--- src/rtl/shared_mem_sched.sv ---
// shared_mem_sched: time-shares one single-port register array between NREQ
// requesters. Each transaction takes IDLE (arbitrate) -> ACCESS -> RESP (ack).
// Build option: define SHARED_MEM_SCHED_FIXED_PRIO_EN for fixed lowest-index
// priority; by default arbitration is round-robin.
module shared_mem_sched #(
  parameter int unsigned NREQ = 4,
  parameter int unsigned AW   = 5,
  parameter int unsigned DW   = 8
) (
  input  logic                 clk,
  input  logic                 reset,
  input  logic [NREQ-1:0]      req,
  input  logic [NREQ-1:0]      we,
  input  logic [NREQ*AW-1:0]   addr,
  input  logic [NREQ*DW-1:0]   wdata,
  output logic [NREQ-1:0]      gnt,
  output logic [NREQ-1:0]      ack,
  output logic [DW-1:0]        rdata,
  output logic                 busy,
  output logic [15:0]          txn_count
);

  localparam int unsigned IW    = (NREQ > 1) ? $clog2(NREQ) : 1;
  localparam int unsigned DEPTH = 1 << AW;

  typedef enum logic [1:0] {
    S_IDLE   = 2'd0,
    S_ACCESS = 2'd1,
    S_RESP   = 2'd2
  } state_t;

  state_t          state;
  state_t          state_nxt;
  logic [IW-1:0]   win;
  logic [IW-1:0]   pick_c;
  logic            any_c;
  logic            acc_we_c;
  logic [AW-1:0]   acc_addr_c;
  logic [DW-1:0]   acc_wdata_c;
  logic [DW-1:0]   mem [DEPTH];

`ifdef SHARED_MEM_SCHED_FIXED_PRIO_EN
  // Fixed priority: lowest-index active request wins
  always_comb begin
    pick_c = '0;
    any_c  = 1'b0;
    for (int i = NREQ - 1; i >= 0; i--) begin
      if (req[IW'(i)]) begin
        any_c  = 1'b1;
        pick_c = IW'(i);
      end
    end
  end
`else
  logic [IW-1:0] ptr;

  // Round-robin: first active request scanning upward from ptr, wrapping
  always_comb begin
    pick_c = '0;
    any_c  = 1'b0;
    for (int i = 0; i < int'(NREQ); i++) begin
      int idx;
      idx = int'(ptr) + i;
      if (idx >= int'(NREQ)) idx = idx - int'(NREQ);
      if (!any_c && req[IW'(idx)]) begin
        any_c  = 1'b1;
        pick_c = IW'(idx);
      end
    end
  end

  // Pointer moves one past the winner as its transaction completes
  always_ff @(posedge clk) begin
    if (reset) begin
      ptr <= '0;
    end else if (state == S_RESP) begin
      ptr <= (win == IW'(NREQ - 1)) ? '0 : win + IW'(1);
    end
  end
`endif

  // Winner's request fields, held stable by the requester until ack
  always_comb begin
    acc_we_c    = we[win];
    acc_addr_c  = addr[32'(win) * AW +: AW];
    acc_wdata_c = wdata[32'(win) * DW +: DW];
  end

  // State register
  always_ff @(posedge clk) begin
    if (reset) state <= S_IDLE;
    else       state <= state_nxt;
  end

  // Next-state logic
  always_comb begin
    state_nxt = state;
    unique case (state)
      S_IDLE:   if (any_c) state_nxt = S_ACCESS;
      S_ACCESS: state_nxt = S_RESP;
      S_RESP:   state_nxt = S_IDLE;
      default:  state_nxt = S_IDLE;
    endcase
  end

  // Storage array write; contents intentionally not reset
  always_ff @(posedge clk) begin
    if (!reset && state == S_ACCESS && acc_we_c) begin
      mem[acc_addr_c] <= acc_wdata_c;
    end
  end

  // Registered outputs and winner latch
  always_ff @(posedge clk) begin
    if (reset) begin
      gnt       <= '0;
      ack       <= '0;
      rdata     <= '0;
      busy      <= 1'b0;
      txn_count <= '0;
      win       <= '0;
    end else begin
      unique case (state)
        S_IDLE: begin
          ack <= '0;
          if (any_c) begin
            win  <= pick_c;
            gnt  <= NREQ'(1) << pick_c;
            busy <= 1'b1;
          end
        end
        S_ACCESS: begin
          ack       <= gnt;
          txn_count <= txn_count + 16'd1;
          if (!acc_we_c) rdata <= mem[acc_addr_c];
        end
        S_RESP: begin
          ack  <= '0;
          gnt  <= '0;
          busy <= 1'b0;
        end
        default: begin
          ack  <= '0;
          gnt  <= '0;
          busy <= 1'b0;
        end
      endcase
    end
  end

endmodule

--- config.mk ---
export PLATFORM = ihp-sg13g2
export DESIGN_NAME = shared_mem_sched
export DESIGN_NICKNAME = d
export VERILOG_FILES = /design/src/rtl/shared_mem_sched.sv
export SDC_FILE = /design/constraint.sdc
export NUM_CORES = 1
export LEC_CHECK = 0
export ABC_CLOCK_PERIOD_IN_PS = 3100
export BUFFER_PORTS_ARGS = -buffer_cell sg13g2_buf_2
export CAP_MARGIN = 30
export CORE_MARGIN = 18
export CORE_UTILIZATION = 53
export CTS_CLUSTER_SIZE = 5
export DETAILED_ROUTE_END_ITERATION = 8
export HOLD_SLACK_MARGIN = 0.08
export PLACE_DENSITY = 0.77
export SLEW_MARGIN = 25
export SYNTH_ARGS = -nofsm -noshare
export SYNTH_HDL_FRONTEND = slang
export SYNTH_SLANG_ARGS = --single-unit
export TNS_END_PERCENT = 10
--- constraint.sdc ---
create_clock -name clk -period 3.1 [get_ports clk]
set_clock_uncertainty 0.05 [all_clocks]
set_input_delay 0.31 -clock clk [delete_from_list [all_inputs] [get_ports clk]]
set_output_delay 0.31 -clock clk [all_outputs]
set_load 0.005 [all_outputs]
# --- Yosys cells after proc, flatten, opt, wreduce, memory -nomap -nowiden ---
# Memories as Yosys holds them, arrays and structs flattened. A register that Yosys moved wholly into a read port is not among the register bits.
# Index checks and enable logic that the tools add are counted.
classes:
  n_addsub: 9
  multipliers: 1
  order_cmp: 9
  n_eq_ne: 4
  shifts: 3
  muxes: 35
  bitwise: 2
  reduce_logical: 14
ops:
  columns: ["operator", "count"]
  rows:
  - ["$shiftx 32x6->8", 1]
  - ["$mux 2", 10]
  - ["$shiftx 20x6->5", 1]
  - ["$add 16x1->16 const B", 1]
  - ["$lt 2x4->1 const B", 4]
  - ["$mux 1", 16]
  - ["$bmux 1 s2", 5]
  - ["$ge 3x3->1 const B", 3]
  - ["$pmux 4 s2", 1]
  - ["$sub 2x1->2 const B", 4]
  - ["$add 2x2->3 const B", 2]
  - ["$reduce_and 2->1", 3]
  - ["$logic_and 1x1->1", 5]
  - ["$mul 2x3->5 const B", 1]
  - ["$eq 2x2->1 const B", 2]
  - ["$logic_not 1->1", 4]
  - ["$mux 4", 1]
  - ["$pmux 2 s2", 1]
  - ["$shl 1x2->4 const A", 1]
  - ["$add 2x1->3 const B", 1]
  - ["$ge 2x3->1 const B", 1]
  - ["$lt 2x3->1 const B", 1]
  - ["$add 2x1->2 const B", 1]
  - ["$eq 2x1->1 const B", 1]
  - ["other kinds (5)", 6]
word_totals:
  regBits: 31
  ramBits: 256
  out_inout_bits: 33
  wordCells: 85
  memories: 1
mem_list:
  columns: ["name", "words", "word_bits", "rd", "rd_clocked_by_memory_dff", "wr", "line_no", "text"]
  rows:
  - ["mem", 32, 8, 1, 1, 1, "40", "logic [DW-1:0] mem [DEPTH];"]

# --- Depth between registers and ports, before layout ---
# Gate-level depths: netlist of the first run.
logic_depth:
  word_depth: 18
  ltp_mapped: 9

# --- Worst setup path before layout of the first run ---
# OpenSTA, ideal clock, no wires.
synth_timing:
  path_type: "flip-flop to flip-flop"
  from: "register win[0]"
  to: "register rdata[4], read port of mem"
  setup_time_ps: 126
  t_arrival_ps: 1330
  required_ps: 2924
  path_slack_ps: 1595
  stages_incl_launch_ff: 9
  n_path_buf: 3
  synth_period_minus_slack_ps: 1505
  path_cell_list: "dfrbpq_1 -> buf_16 -> mux4_1 -> buf_4 -> buf_4 -> mux4_1 -> a221oi_1 -> and4_1 -> nor3_1"
synth_between:
  elab_chain_len: 4
  elab_cells_between_ends: 6
  cone_classes: "1 x mul; 1 x shift; 2 x mux; 1 x bitwise; 1 x reduce/logical"
synth_lines:
  columns: ["item", "line_no", "text"]
  rows:
  - ["start: declaration", "34", "logic [IW-1:0] win;"]
  - ["start signal: assignment", "127", "win <= pick_c;"]
  - ["parallel branches: the longest is 4 deep, another holds $mul 2x3->5", null, null]
  - ["end: declaration", "18", "output logic [DW-1:0] rdata,"]
# Several ways; the timed one is not identified. The select of a mux whose other input is x is not followed.
# A chain may end at the register's enable or synchronous reset.

# --- Final worst setup path of the first run ---
layout_timing:
  from: "register win[0]"
  to: "memory mem[12][4]"
layout_between:
  elab_chain_len: 5
  elab_cells_between_ends: 8
  cone_classes: "1 x mul; 2 x shift; 4 x mux; 1 x reduce/logical"
layout_lines:
  columns: ["item", "line_no"]
  rows:
  - ["parallel branches: the longest is 5 deep, another holds $mul 2x3->5", null]
  - ["end: declaration", "40"]
# Several ways; the timed one is not identified. The select of a mux whose other input is x is not followed.

==> metrics.txt, run 1 <==
status finished with violations; failing checks max-fanout violations; grt total ovfl 0; fin util 0.669; fin crit share 0.827; Die Ht between 200 and 300 um; 1st-pass router iterations 5; R2R Setup Slk roughly 0.54 ns; Ys Warns 1; Reg clk slew, reported paths 0.02 ns; synthesized netlist cell count 962; Worst-Margin Slew a little under 0.7 ns; type of the worst min-delay path reg -> reg; Die Area ~65,000 um2; Iteration-0 DRC Markers 414; post-CTS sizing 0; layout cell share with drive strength beyond 1 0.134; power per cell area 377 nW/um2; CP max-delay cell nor2_1; post-route total power 11.9 mW; TritonCTS clock tree built; max_slew headroom 0.728; Total Nets Final approximately 1,500; CP max FO 8; clk root buf buf_8; WL/cell 33.9 um; Fmax achieved 0.390 GHz; CP arrival 2.78 ns; Hold Crit Depth 1; Routed Antenna Nets 0; Fin. Hold Viols 0; H-Tree Depth 4; Peak VDD IR 6.08 mV; DRC 0; Mapped Area 25,500 um2; R2R cell count 7; FF+latch count, synth about 300; Rows 57; number of antenna violations at the first check in global routing 0; leakage 1230 nW; Startpoint Class register; post-layout min period around 2.6 ns; hpwl dp 34.7 mm; setup tns final 0 ns; Hold Path End ack[2]$_SDFF_PP0_; clock sink count 295; # setup viols final 0; crit-path cells buf_1, mux4_1, nand3_1, nor2_2, nand2b_1, nor2_1, mux2_1; # port buffers 94; vias in the first global route 9,278; reg-to-reg endpoint mem[12][4]$_DFFE_PP_; maximum clock path buffer count 3; Routed WL roughly 48 mm; RePlAce Congestion approximately 0.45; Worst Setup End Kind register; Antenna Cells 0; P&R area growth vs syn 23.8%; die width 255 um; Max-Cap Viols 0; Vias about 8,600; Core ar. 47,200 um2; Slew Viols, Final 0; max-fanout violation count 1; Post-CTS Setup Bufs 0; Cell variety after synth 36; Seq/Total Area, Yosys 0.567; Crit Path Category reg -> reg; hold buffer count at CTS 1; clock latency on the worst-skew pair 0.39 ns; Avg Cell Area, Syn between 20 and 30 um2; global-route wire length before repair about 70 mm; # Taps 0; Crit path largest cell delay 0.62 ns; critical hold path startpoint gnt[2]$_SDFFE_PP0P_; Ports 95; pin count of the biggest net entering global routing 17; TritonCTS Buffers between 70 and 80; initial core utilization 0.540; DR vias/cell 6.14; RR Startpoint win[0]$_SDFFE_PP0P_; Global Route Usage Sum 0.0963; unrepaired setup endpoints after global routing no; Critical Path RT 3.32 ns
cell usage after synthesis (all sizes together):
cell	instances	area (um2)
a21o	1	12.7
a21oi	18	163
a221oi	13	189
a22oi	18	195
and2	18	163
and3	5	63.5
and4	5	72.6
buf	103	1160
dfrbpq	295	14500
inv	12	65.3
mux2	256	4640
mux4	78	2970
nand2	13	102
nand2b	12	120
nand3	9	81.6
nand3b	1	12.7
nand4	4	43.5
nor2	52	385
nor2b	18	178
nor3	8	79.8
nor4	2	32.7
o21ai	1	9.07
or2	2	18.1
tiehi	1	7.26
xnor2	8	116
xor2	9	131
sequential cells by signal (all words and copies together), names as in the netlist:
name	flops
ptr	2
win	2
rdata	8
state	2
ack	4
txn_count	16
gnt	4
busy	1
mem	256
logic make-up after synthesis:
| family | Yosys count | share of synthesized area |
|---|---|---|
| buffers and inverters | 115 | 0.0480 |
| and+or+nand+nor | 149 | 0.0531 |
| muxes | 334 | 0.299 |
| AOI/OAI and AO/OA | 51 | 0.0223 |
| other | 1 | 0.000285 |
| xor gates and xnor gates | 17 | 0.00969 |
| DFF | 295 | 0.567 |
layout make-up:
class                      count  area [um2]
multi-input combinational    551        9790
timing repair buffer         172        1430
inverter                      12        65.3
fill                        1979       15600
clock buffer                  81        3650
sequential                   295       14500
tie                          295        2140
metal layers:
metal | vias up | global-route usage | wire length, um
Metal3 | 168 | 0.154 | 21000
Metal4 | 2 | 0.000732 | 1100
Metal1 | 4416 | - | -
Metal5 | - | 0 | 31
Metal2 | 4048 | 0.240 | 25500
per-stage QoR:
stage          hold slack [ns]  area, um2  worst slack, ns  instances
6_report                 0.233      31500            0.535       1406
5_1_grt                  0.245      31500            0.404       1406
4_1_cts                  0.233      31500            0.558       1406
3_5_place_dp             0.232      27900            0.621       1324
3_3_place_gp             0.226      27900            0.711       1324
2_1_floorplan            0.223      27600             1.59       1256
power breakdown:
part	internal (mW)	switching [mW]	total [mW]
logic	0.511	0.401	0.912
registers	5.65	0.130	5.78
clock network	3.76	1.44	5.20
layout by cell type (no fill, tap or decap), types with 9 or more instances in the layout:
master	count
buf_1	75
nand3_1	9
xor2_1	9
a22oi_1	18
nand2_1	11
a21oi_1	18
and2_1	18
inv_1	12
dfrbpq_1	295
buf_2	96
tiehi	295
a221oi_1	13
nand2b_1	10
nor2b_1	14
mux4_1	78
mux2_1	256
buf_16	80
nor2_1	50
worst max path at each step:
stage	slack (ns)	from	endpoint	depth (start not counted)
6_report	0.54	win[0]$_SDFFE_PP0P_	mem[12][4]$_DFFE_PP_	7
5_1_grt	0.40	win[0]$_SDFFE_PP0P_	mem[12][4]$_DFFE_PP_	7
4_1_cts	0.56	win[0]$_SDFFE_PP0P_	mem[12][4]$_DFFE_PP_	7
3_5_place_dp	0.62	win[0]$_SDFFE_PP0P_	mem[12][4]$_DFFE_PP_	7
3_3_place_gp	0.71	win[0]$_SDFFE_PP0P_	mem[6][4]$_DFFE_PP_	7
2_1_floorplan	1.59	win[0]$_SDFFE_PP0P_	rdata[4]$_SDFFE_PP0P_	8
worst max-delay path, delay by kind of cell (launching register included):
kind	cells	cell delay [ns]
DFF	1	0.33
muxes	2	0.52
buffers and inverters	1	0.24
and+or+nand+nor	4	1.30
Note: power is estimated with default switching activity, not from simulation.
==> run 2: changes to the inputs <==
--- a/config.mk
+++ b/config.mk
@@ -5,7 +5,8 @@
 export SDC_FILE = /design/constraint.sdc
 export NUM_CORES = 1
 export LEC_CHECK = 0
-export ABC_CLOCK_PERIOD_IN_PS = 3100
+export ABC_AREA = 1
+export ABC_CLOCK_PERIOD_IN_PS = 2210
 export BUFFER_PORTS_ARGS = -buffer_cell sg13g2_buf_2
 export CAP_MARGIN = 30
 export CORE_MARGIN = 18
@@ -13,7 +14,7 @@
 export CTS_CLUSTER_SIZE = 5
 export DETAILED_ROUTE_END_ITERATION = 8
 export HOLD_SLACK_MARGIN = 0.08
-export PLACE_DENSITY = 0.77
+export PLACE_DENSITY = 0.8
 export SLEW_MARGIN = 25
 export SYNTH_ARGS = -nofsm -noshare
 export SYNTH_HDL_FRONTEND = slang
==> constraint.sdc (replaced) <==
create_clock -name clk -period 2.21 [get_ports clk]
set_clock_uncertainty 0.05 [all_clocks]
set_input_delay 0.221 -clock clk [delete_from_list [all_inputs] [get_ports clk]]
set_output_delay 0.221 -clock clk [all_outputs]
set_load 0.005 [all_outputs]
==> run 2 against run 1 <==
The run still ends with max-fanout violations unresolved. Hold slack got worse by 0.042 ns. Non-clock buffer count rose by 107. Design area rose by 1.1%. Total power rose by 66%. Sequential cell count did not move. Via count rose by 44%. Routed wire length rose by 16%. Core utilization rose by 3.2 points. Clock power rose by 40%. Highest routed layer unchanged.
==> metrics.txt, run 2 <==
DR vias/cell 6.13 (-0.11%); post-CTS sizing 0 (unchanged); Post-CTS Setup Bufs 0 (unchanged); worst path bufs/invs 5 (+4); post-synthesis xor/xnor area fraction 0.00118 (-0.00851); 1st-pass router iterations 5 (unchanged); die width 252 um (-1.4%); Worst-Margin Slew 0.497 ns (-0.186 ns); Fmax achieved 0.485 GHz (+24%); TritonCTS clock tree built; Rows 56 (-1.8%); max_slew headroom 0.802 (+0.0740); Fin. Hold Viols 0 (unchanged); # port buffers 94 (unchanged); vias in the first global route 12,217 (+32%); most common cell after layout, fill and taps aside nand2_1; Global Route Usage Sum 0.115 (+0.0188); grt total ovfl 0 (unchanged); Routed Antenna Nets 0 (unchanged); CP max-delay cell dfrbpq_1; DRC 0 (unchanged); Total Nets Final 2,092 (+43%); main combinational cell family by area after synthesis compound AO/OA/AOI/OAI gates; maximum clock path buffer count 3 (unchanged); WL/cell 27.1 um (-20%); Ys Warns 1 (unchanged); number of antenna violations at the first check in global routing 0 (unchanged); unrepaired setup endpoints after global routing no; Reg clk slew, reported paths 0.02 ns (about the same); FF+latch count, synth 295 (unchanged); TritonCTS Buffers 76 (unchanged); RePlAce Congestion 0.558 (+24%); Crit. path cell count 12 (+5); crit-path cells buf_1, nand2_1, nand3_1, nand2_1, nor2_1, buf_2, inv_1, nor2_1, buf_2, nand2_2, buf_1, o21ai_1; leading cell types by total area after synthesis dfrbpq_1 59%, o21ai_1 10%, nand2_1 9.1%, a22oi_1 5.6%, a21oi_1 3.8%; compound-gate portion of the synthesized area 0.201 (+0.179); most frequent cell after synthesis nand2_1; R2R cell count 12 (+5); Worst Setup End Kind register; CP arrival 2.26 ns (-0.52 ns); Antenna Cells 0 (unchanged); Routed WL 55.1 mm (+16%); Startpoint Class register; routed wl Metal4 3.64 mm (+230%); status finished with violations; clk root buf buf_8; registers with the most flip-flops mem x256, txn_count x16, rdata x8; P&R area growth vs syn 29.3%; max-fanout violation count 1 (unchanged); Avg Cell Area, Syn 16.6 um2 (-37%); # Taps 0 (unchanged); top cell type's share of synthesized area 0.587 (+0.0191); leading area contributor after synthesis dfrbpq_1; post-synthesis simple-gate area fraction 0.159 (+0.106); hold buffer count at CTS 1 (unchanged); layout cell share with drive strength beyond 1 0.124 (-0.00998); Crit path max-delay family buffers and inverters; Synth top cells by count 310 x nand2_1, 295 x dfrbpq_1, 284 x o21ai_1; H-Tree Depth 4 (unchanged); leakage 1080 nW (-13%); clock latency on the worst-skew pair 0.40 ns (about the same); pin count of the biggest net entering global routing 17 (unchanged); Core ar. 45,500 um2 (-3.5%); Slew Viols, Final 0 (unchanged); Hold Crit Depth 5 (+4); final worst setup slack 0.149 ns (-0.386 ns); clock sink count 295 (unchanged); synthesized netlist cell count 1,485 (+54%); failing checks max-fanout violations; commonest non-fill, non-tap cells in the layout 310 x nand2_1, 295 x dfrbpq_1, 295 x tiehi; DP Area 28,200 um2 (+1.2%); DR WL Metal3 23.2 mm (+11%); highest metal used Metal5; Mapped Area 24,600 um2 (-3.2%); mux cell area share after synthesis 0 (-0.299); Die Area 63,300 um2 (-2.8%); setup tns final 0 ns (unchanged); Biggest register mem; Metal2 wire length 28.2 mm (+11%); CP max FO 8 (unchanged); post-layout min period 2.06 ns (-0.504 ns); Crit path largest cell delay 0.24 ns (-0.38 ns); hpwl dp 40.4 mm (+16%); Critical Path RT 2.41 ns (-0.91 ns); Hold WS 0.191 ns (-0.0419 ns); Seq/Total Area, Yosys 0.587 (+0.0191); Die Ht 252 um (-1.4%); global-route wire length before repair 85.0 mm (+19%); Peak VDD IR 30.7 mV (+400%); fin crit share 0.933 (+0.105); Vias 12,470 (+44%); Cell variety after synth 27 (-25%); Iteration-0 DRC Markers 1,017 (+150%); Max-Cap Viols 0 (unchanged); Crit Path Category reg -> reg; max FFs per register 256 (unchanged); post-route cell area 31,900 um2 (+1.1%); power per cell area 620 nW/um2 (+65%); # setup viols final 0 (unchanged); type of the worst min-delay path in -> reg; initial core utilization 0.541 (+0.00132); post-place setup slack 0.231 ns (-0.390 ns); Ports 95 (unchanged); predominant post-synthesis flop cell dfrbpq_1
run 2: area by class of cell:
type                       count  area, um2
clock buffer                  81       3650
inverter                      68        388
timing repair buffer         279       2330
sequential                   295      14500
multi-input combinational   1015       8910
fill                        2042      13700
tie                          295       2140
run 2: path summary, 6_finish.rpt:
path / from / end / slack (ns)
max: win[0]$_SDFFE_PP0P_ / mem[13][4]$_DFFE_PP_ / 0.15
min reg2reg: mem[12][0]$_DFFE_PP_ / mem[12][0]$_DFFE_PP_ / 0.24
max reg2reg: win[0]$_SDFFE_PP0P_ / mem[13][4]$_DFFE_PP_ / 0.15
min: wdata[20] / mem[2][4]$_DFFE_PP_ / 0.19
run 2: metal layers:
metal,track usage,vias to the layer above
Metal5,0,-
Metal4,0.00706,8
Metal3,0.175,539
Metal2,0.291,5786
Metal1,-,6137
run 2: per-stage QoR:
| stage | instances | utilization | total power [mW] |
|---|---|---|---|
| 2_1_floorplan | 1779 | - | 11.2 |
| 3_3_place_gp | 1951 | 0.619 | 12.3 |
| 3_5_place_dp | 1951 | 0.619 | 12.4 |
| 4_1_cts | 2033 | 0.700 | 19.7 |
| 5_1_grt | 2033 | 0.700 | 20.4 |
| 6_report | 2033 | 0.700 | 19.8 |
run 2: worst register-to-register path, delay by kind of cell, from the launching register on:
family	cells	stage delay [ns]
AOI/OAI and AO/OA	1	0.14
buffers and inverters	5	0.82
DFF	1	0.24
and+or+nand+nor	6	0.67
run 2: cells by family after synthesis:
kind of cell              count (synthesis)
AOI/OAI and AO/OA                       519
and+or+nand+nor                         494
DFF                                     295
buffers and inverters                   174
xor gates and xnor gates                  2
other                                     1
run 2: power breakdown:
group	internal (mW)	total, mW	switching [mW]
Combinational	0.925	2.96	2.03
Clock	5.27	7.28	2.01
Sequential	9.03	9.53	0.503
==> run 3: changes to the inputs <==
--- a/config.mk
+++ b/config.mk
@@ -9,8 +9,9 @@
 export ABC_CLOCK_PERIOD_IN_PS = 2210
 export BUFFER_PORTS_ARGS = -buffer_cell sg13g2_buf_2
 export CAP_MARGIN = 30
-export CORE_MARGIN = 18
+export CORE_MARGIN = 25
 export CORE_UTILIZATION = 53
+export CTS_CLUSTER_DIAMETER = 80
 export CTS_CLUSTER_SIZE = 5
 export DETAILED_ROUTE_END_ITERATION = 8
 export HOLD_SLACK_MARGIN = 0.08
==> run 3 against run 2 <==
The run still ends with max-fanout violations unresolved. Critical path type unchanged. Total power is 0.62% lower. Final cell count down 0.34%. Sequential cell count is the same. Core utilization fell by 0.22 points.
==> metrics.txt, run 3 (synthesized netlist as in run 2, its figures left out) <==
status finished with violations; failing checks max-fanout violations; Vias 12,145 (-2.6%); commonest non-fill, non-tap cells in the layout 310 x nand2_1, 295 x dfrbpq_1, 295 x tiehi; # port buffers 94 (unchanged); maximum clock path buffer count 3 (unchanged); max FFs per register 256 (unchanged); die width 266 um (+5.6%); 1st-pass router iterations 4 (-1); DR vias/cell 5.99 (-2.3%); DR WL Metal3 22.5 mm (-3.2%); initial core utilization 0.541 (unchanged); Peak VDD IR 21.4 mV (-30%); multi-input logic area 8910 um2 (unchanged); routed wl Metal4 3.12 mm (-14%); crit-path cells buf_1, nand3_1, nand2_1, inv_1, nor2_1, buf_1, buf_1, a22oi_1, a21oi_1, nor2_1, nand3_1, nor2b_1, nor2b_1; Ports 95 (unchanged); Core ar. 45,500 um2 (unchanged); Crit Path Category reg -> reg; worst path bufs/invs 4 (-1); P&R area growth vs syn 28.9%; pin count of the biggest net entering global routing 17 (unchanged); Iteration-0 DRC Markers 952 (-6.4%); clock sink count 295 (unchanged); layout cell share with drive strength beyond 1 0.124 (-0.000557); global-route wire length before repair 83.9 mm (-1.4%); R2R Setup Slk 0.19 ns (+0.04 ns); number of antenna violations at the first check in global routing 0 (unchanged); Die Area 70,600 um2 (+11%); power per cell area 619 nW/um2 (-0.30%); clk root buf buf_8; Biggest register mem; type of the worst min-delay path in -> reg; unrepaired setup endpoints after global routing no; switching share of power 0.228 (-0.00202); hpwl dp 40.5 mm (+0.38%); highest metal used Metal5; Global Route Usage Sum 0.102 (-0.0127); TritonCTS clock tree built; final worst setup slack 0.191 ns (+0.0423 ns); CP max-delay cell buf_1; registers with the most flip-flops mem x256, txn_count x16, rdata x8; Max-Cap Viols 0 (unchanged); RePlAce Congestion 0.543 (-2.7%); fin crit share 0.913 (-0.0192); Routed WL 54.9 mm (-0.49%); max_slew headroom 0.798 (-0.00423); vias in the first global route 11,984 (-1.9%); CP max FO 8 (unchanged); fin util 0.698 (-0.00223); max-fanout violation count 1 (unchanged); post-place setup slack 0.238 ns (+0.00726 ns); Clock Power Share 0.370 (+0.002); H-Tree Depth 4 (unchanged); Reg area 14,500 um2 (unchanged); RR Startpoint win[1]$_SDFFE_PP0P_; leakage 1090 nW (+1.7%); Crit path largest cell delay 0.28 ns (+0.04 ns); grt total ovfl 0 (unchanged); Post-CTS Setup Bufs 0 (unchanged); Fmax achieved 0.495 GHz (+2.1%); Metal2 wire length 29.2 mm (+3.2%); Reg clk slew, reported paths 0.02 ns (about the same); post-layout min period 2.02 ns (-0.0423 ns); Die Ht 266 um (+5.6%); TritonCTS Buffers 76 (unchanged); CP arrival 2.24 ns (-0.02 ns); Antenna Cells 0 (unchanged); WL/cell 27.1 um (-0.15%); critical hold path startpoint wdata[18]; Worst-Margin Slew 0.507 ns (+0.0106 ns); Fin. Hold Viols 0 (unchanged); post-route total power 19.7 mW (-0.62%); sequential power share 0.484 (+0.002); # Taps 0 (unchanged); Critical Path RT 2.43 ns (+0.02 ns); Routed Antenna Nets 0 (unchanged); Most common cell on crit path buf_1; setup tns final 0 ns (unchanged); Int Pwr 15.2 mW (-0.36%); Startpoint Class register; Slew Viols, Final 0 (unchanged); Total Nets Final 2,085 (-0.33%); Psw 4.47 mW (-1.5%); Worst Setup End Kind register; combinational share of power 0.146 (-0.004); # fillers 1,986 (-2.7%); most common cell after layout, fill and taps aside nand2_1; clock latency on the worst-skew pair 0.39 ns (about the same); # setup viols final 0 (unchanged); worst setup path start win[1]$_SDFFE_PP0P_; Rows 56 (unchanged); Crit path max-delay family buffers and inverters; DRC 0 (unchanged)
==> run 3: changes by cell type in the layout (fill, tap and decap cells not counted) <==
cell | before | now
buf_8 | 3 | 1
buf_1 | 157 | 151
dlygate4sd3_1 | 1 | 2
buf_4 | 8 | 3
buf_2 | 111 | 116
==> run 3: per-stage QoR <==
step	cells	cell area, um2	hold WS [ns]
3_5_place_dp	1943	28100	0.231
5_1_grt	2026	31800	0.124
6_report	2026	31800	0.112
3_3_place_gp	1943	28100	0.227
2_1_floorplan	1779	26800	0.216
4_1_cts	2026	31800	0.0922
==> run 3: power groups by stage <==
stage / registers, mW / logic (mW) / clock network [mW]
global route: 9.59 / 3.18 / 7.50
floorplan: 9.37 / 1.79 / 0
CTS: 9.50 / 2.83 / 7.28
global placement: 9.50 / 2.67 / 0
finish: 9.51 / 2.88 / 7.27
detailed placement: 9.54 / 2.78 / 0
==> run 3: worst paths after layout <==
check / to / cells past startpoint
hold reg to reg: mem[1][1]$_DFFE_PP_ / 2
setup reg to reg: rdata[2]$_SDFFE_PP0P_ / 13
hold / removal: mem[6][2]$_DFFE_PP_ / 5
setup / recovery: rdata[2]$_SDFFE_PP0P_ / 13
==> run 3: layout make-up <==
| type | instances | area share |
|---|---|---|
| sequential | 295 | 0.455 |
| multi-input combinational | 1015 | 0.280 |
| clock buffer | 81 | 0.115 |
| timing repair buffer | 272 | 0.0700 |
| tie | 295 | 0.0674 |
| inverter | 68 | 0.0122 |
==> run 3: what timing repair did <==
item,in CTS,in global routing
resized for setup,0,0
hold endpoints to repair,11,0
hold buffers,2,0
==> run 3: layer usage <==
| layer | vias to the layer above | track usage |
|---|---|---|
| Metal5 | - | 0 |
| Metal2 | 5587 | 0.264 |
| Metal3 | 430 | 0.151 |
| Metal4 | 11 | 0.00659 |
| Metal1 | 6117 | - |
==> run 3: worst min-delay path, delay by kind of cell <==
family                 cells  cell delay, ns
buffers and inverters      2            0.10
AO/OA/AOI/OAI              2            0.13
AND/OR/NAND/NOR            1            0.07
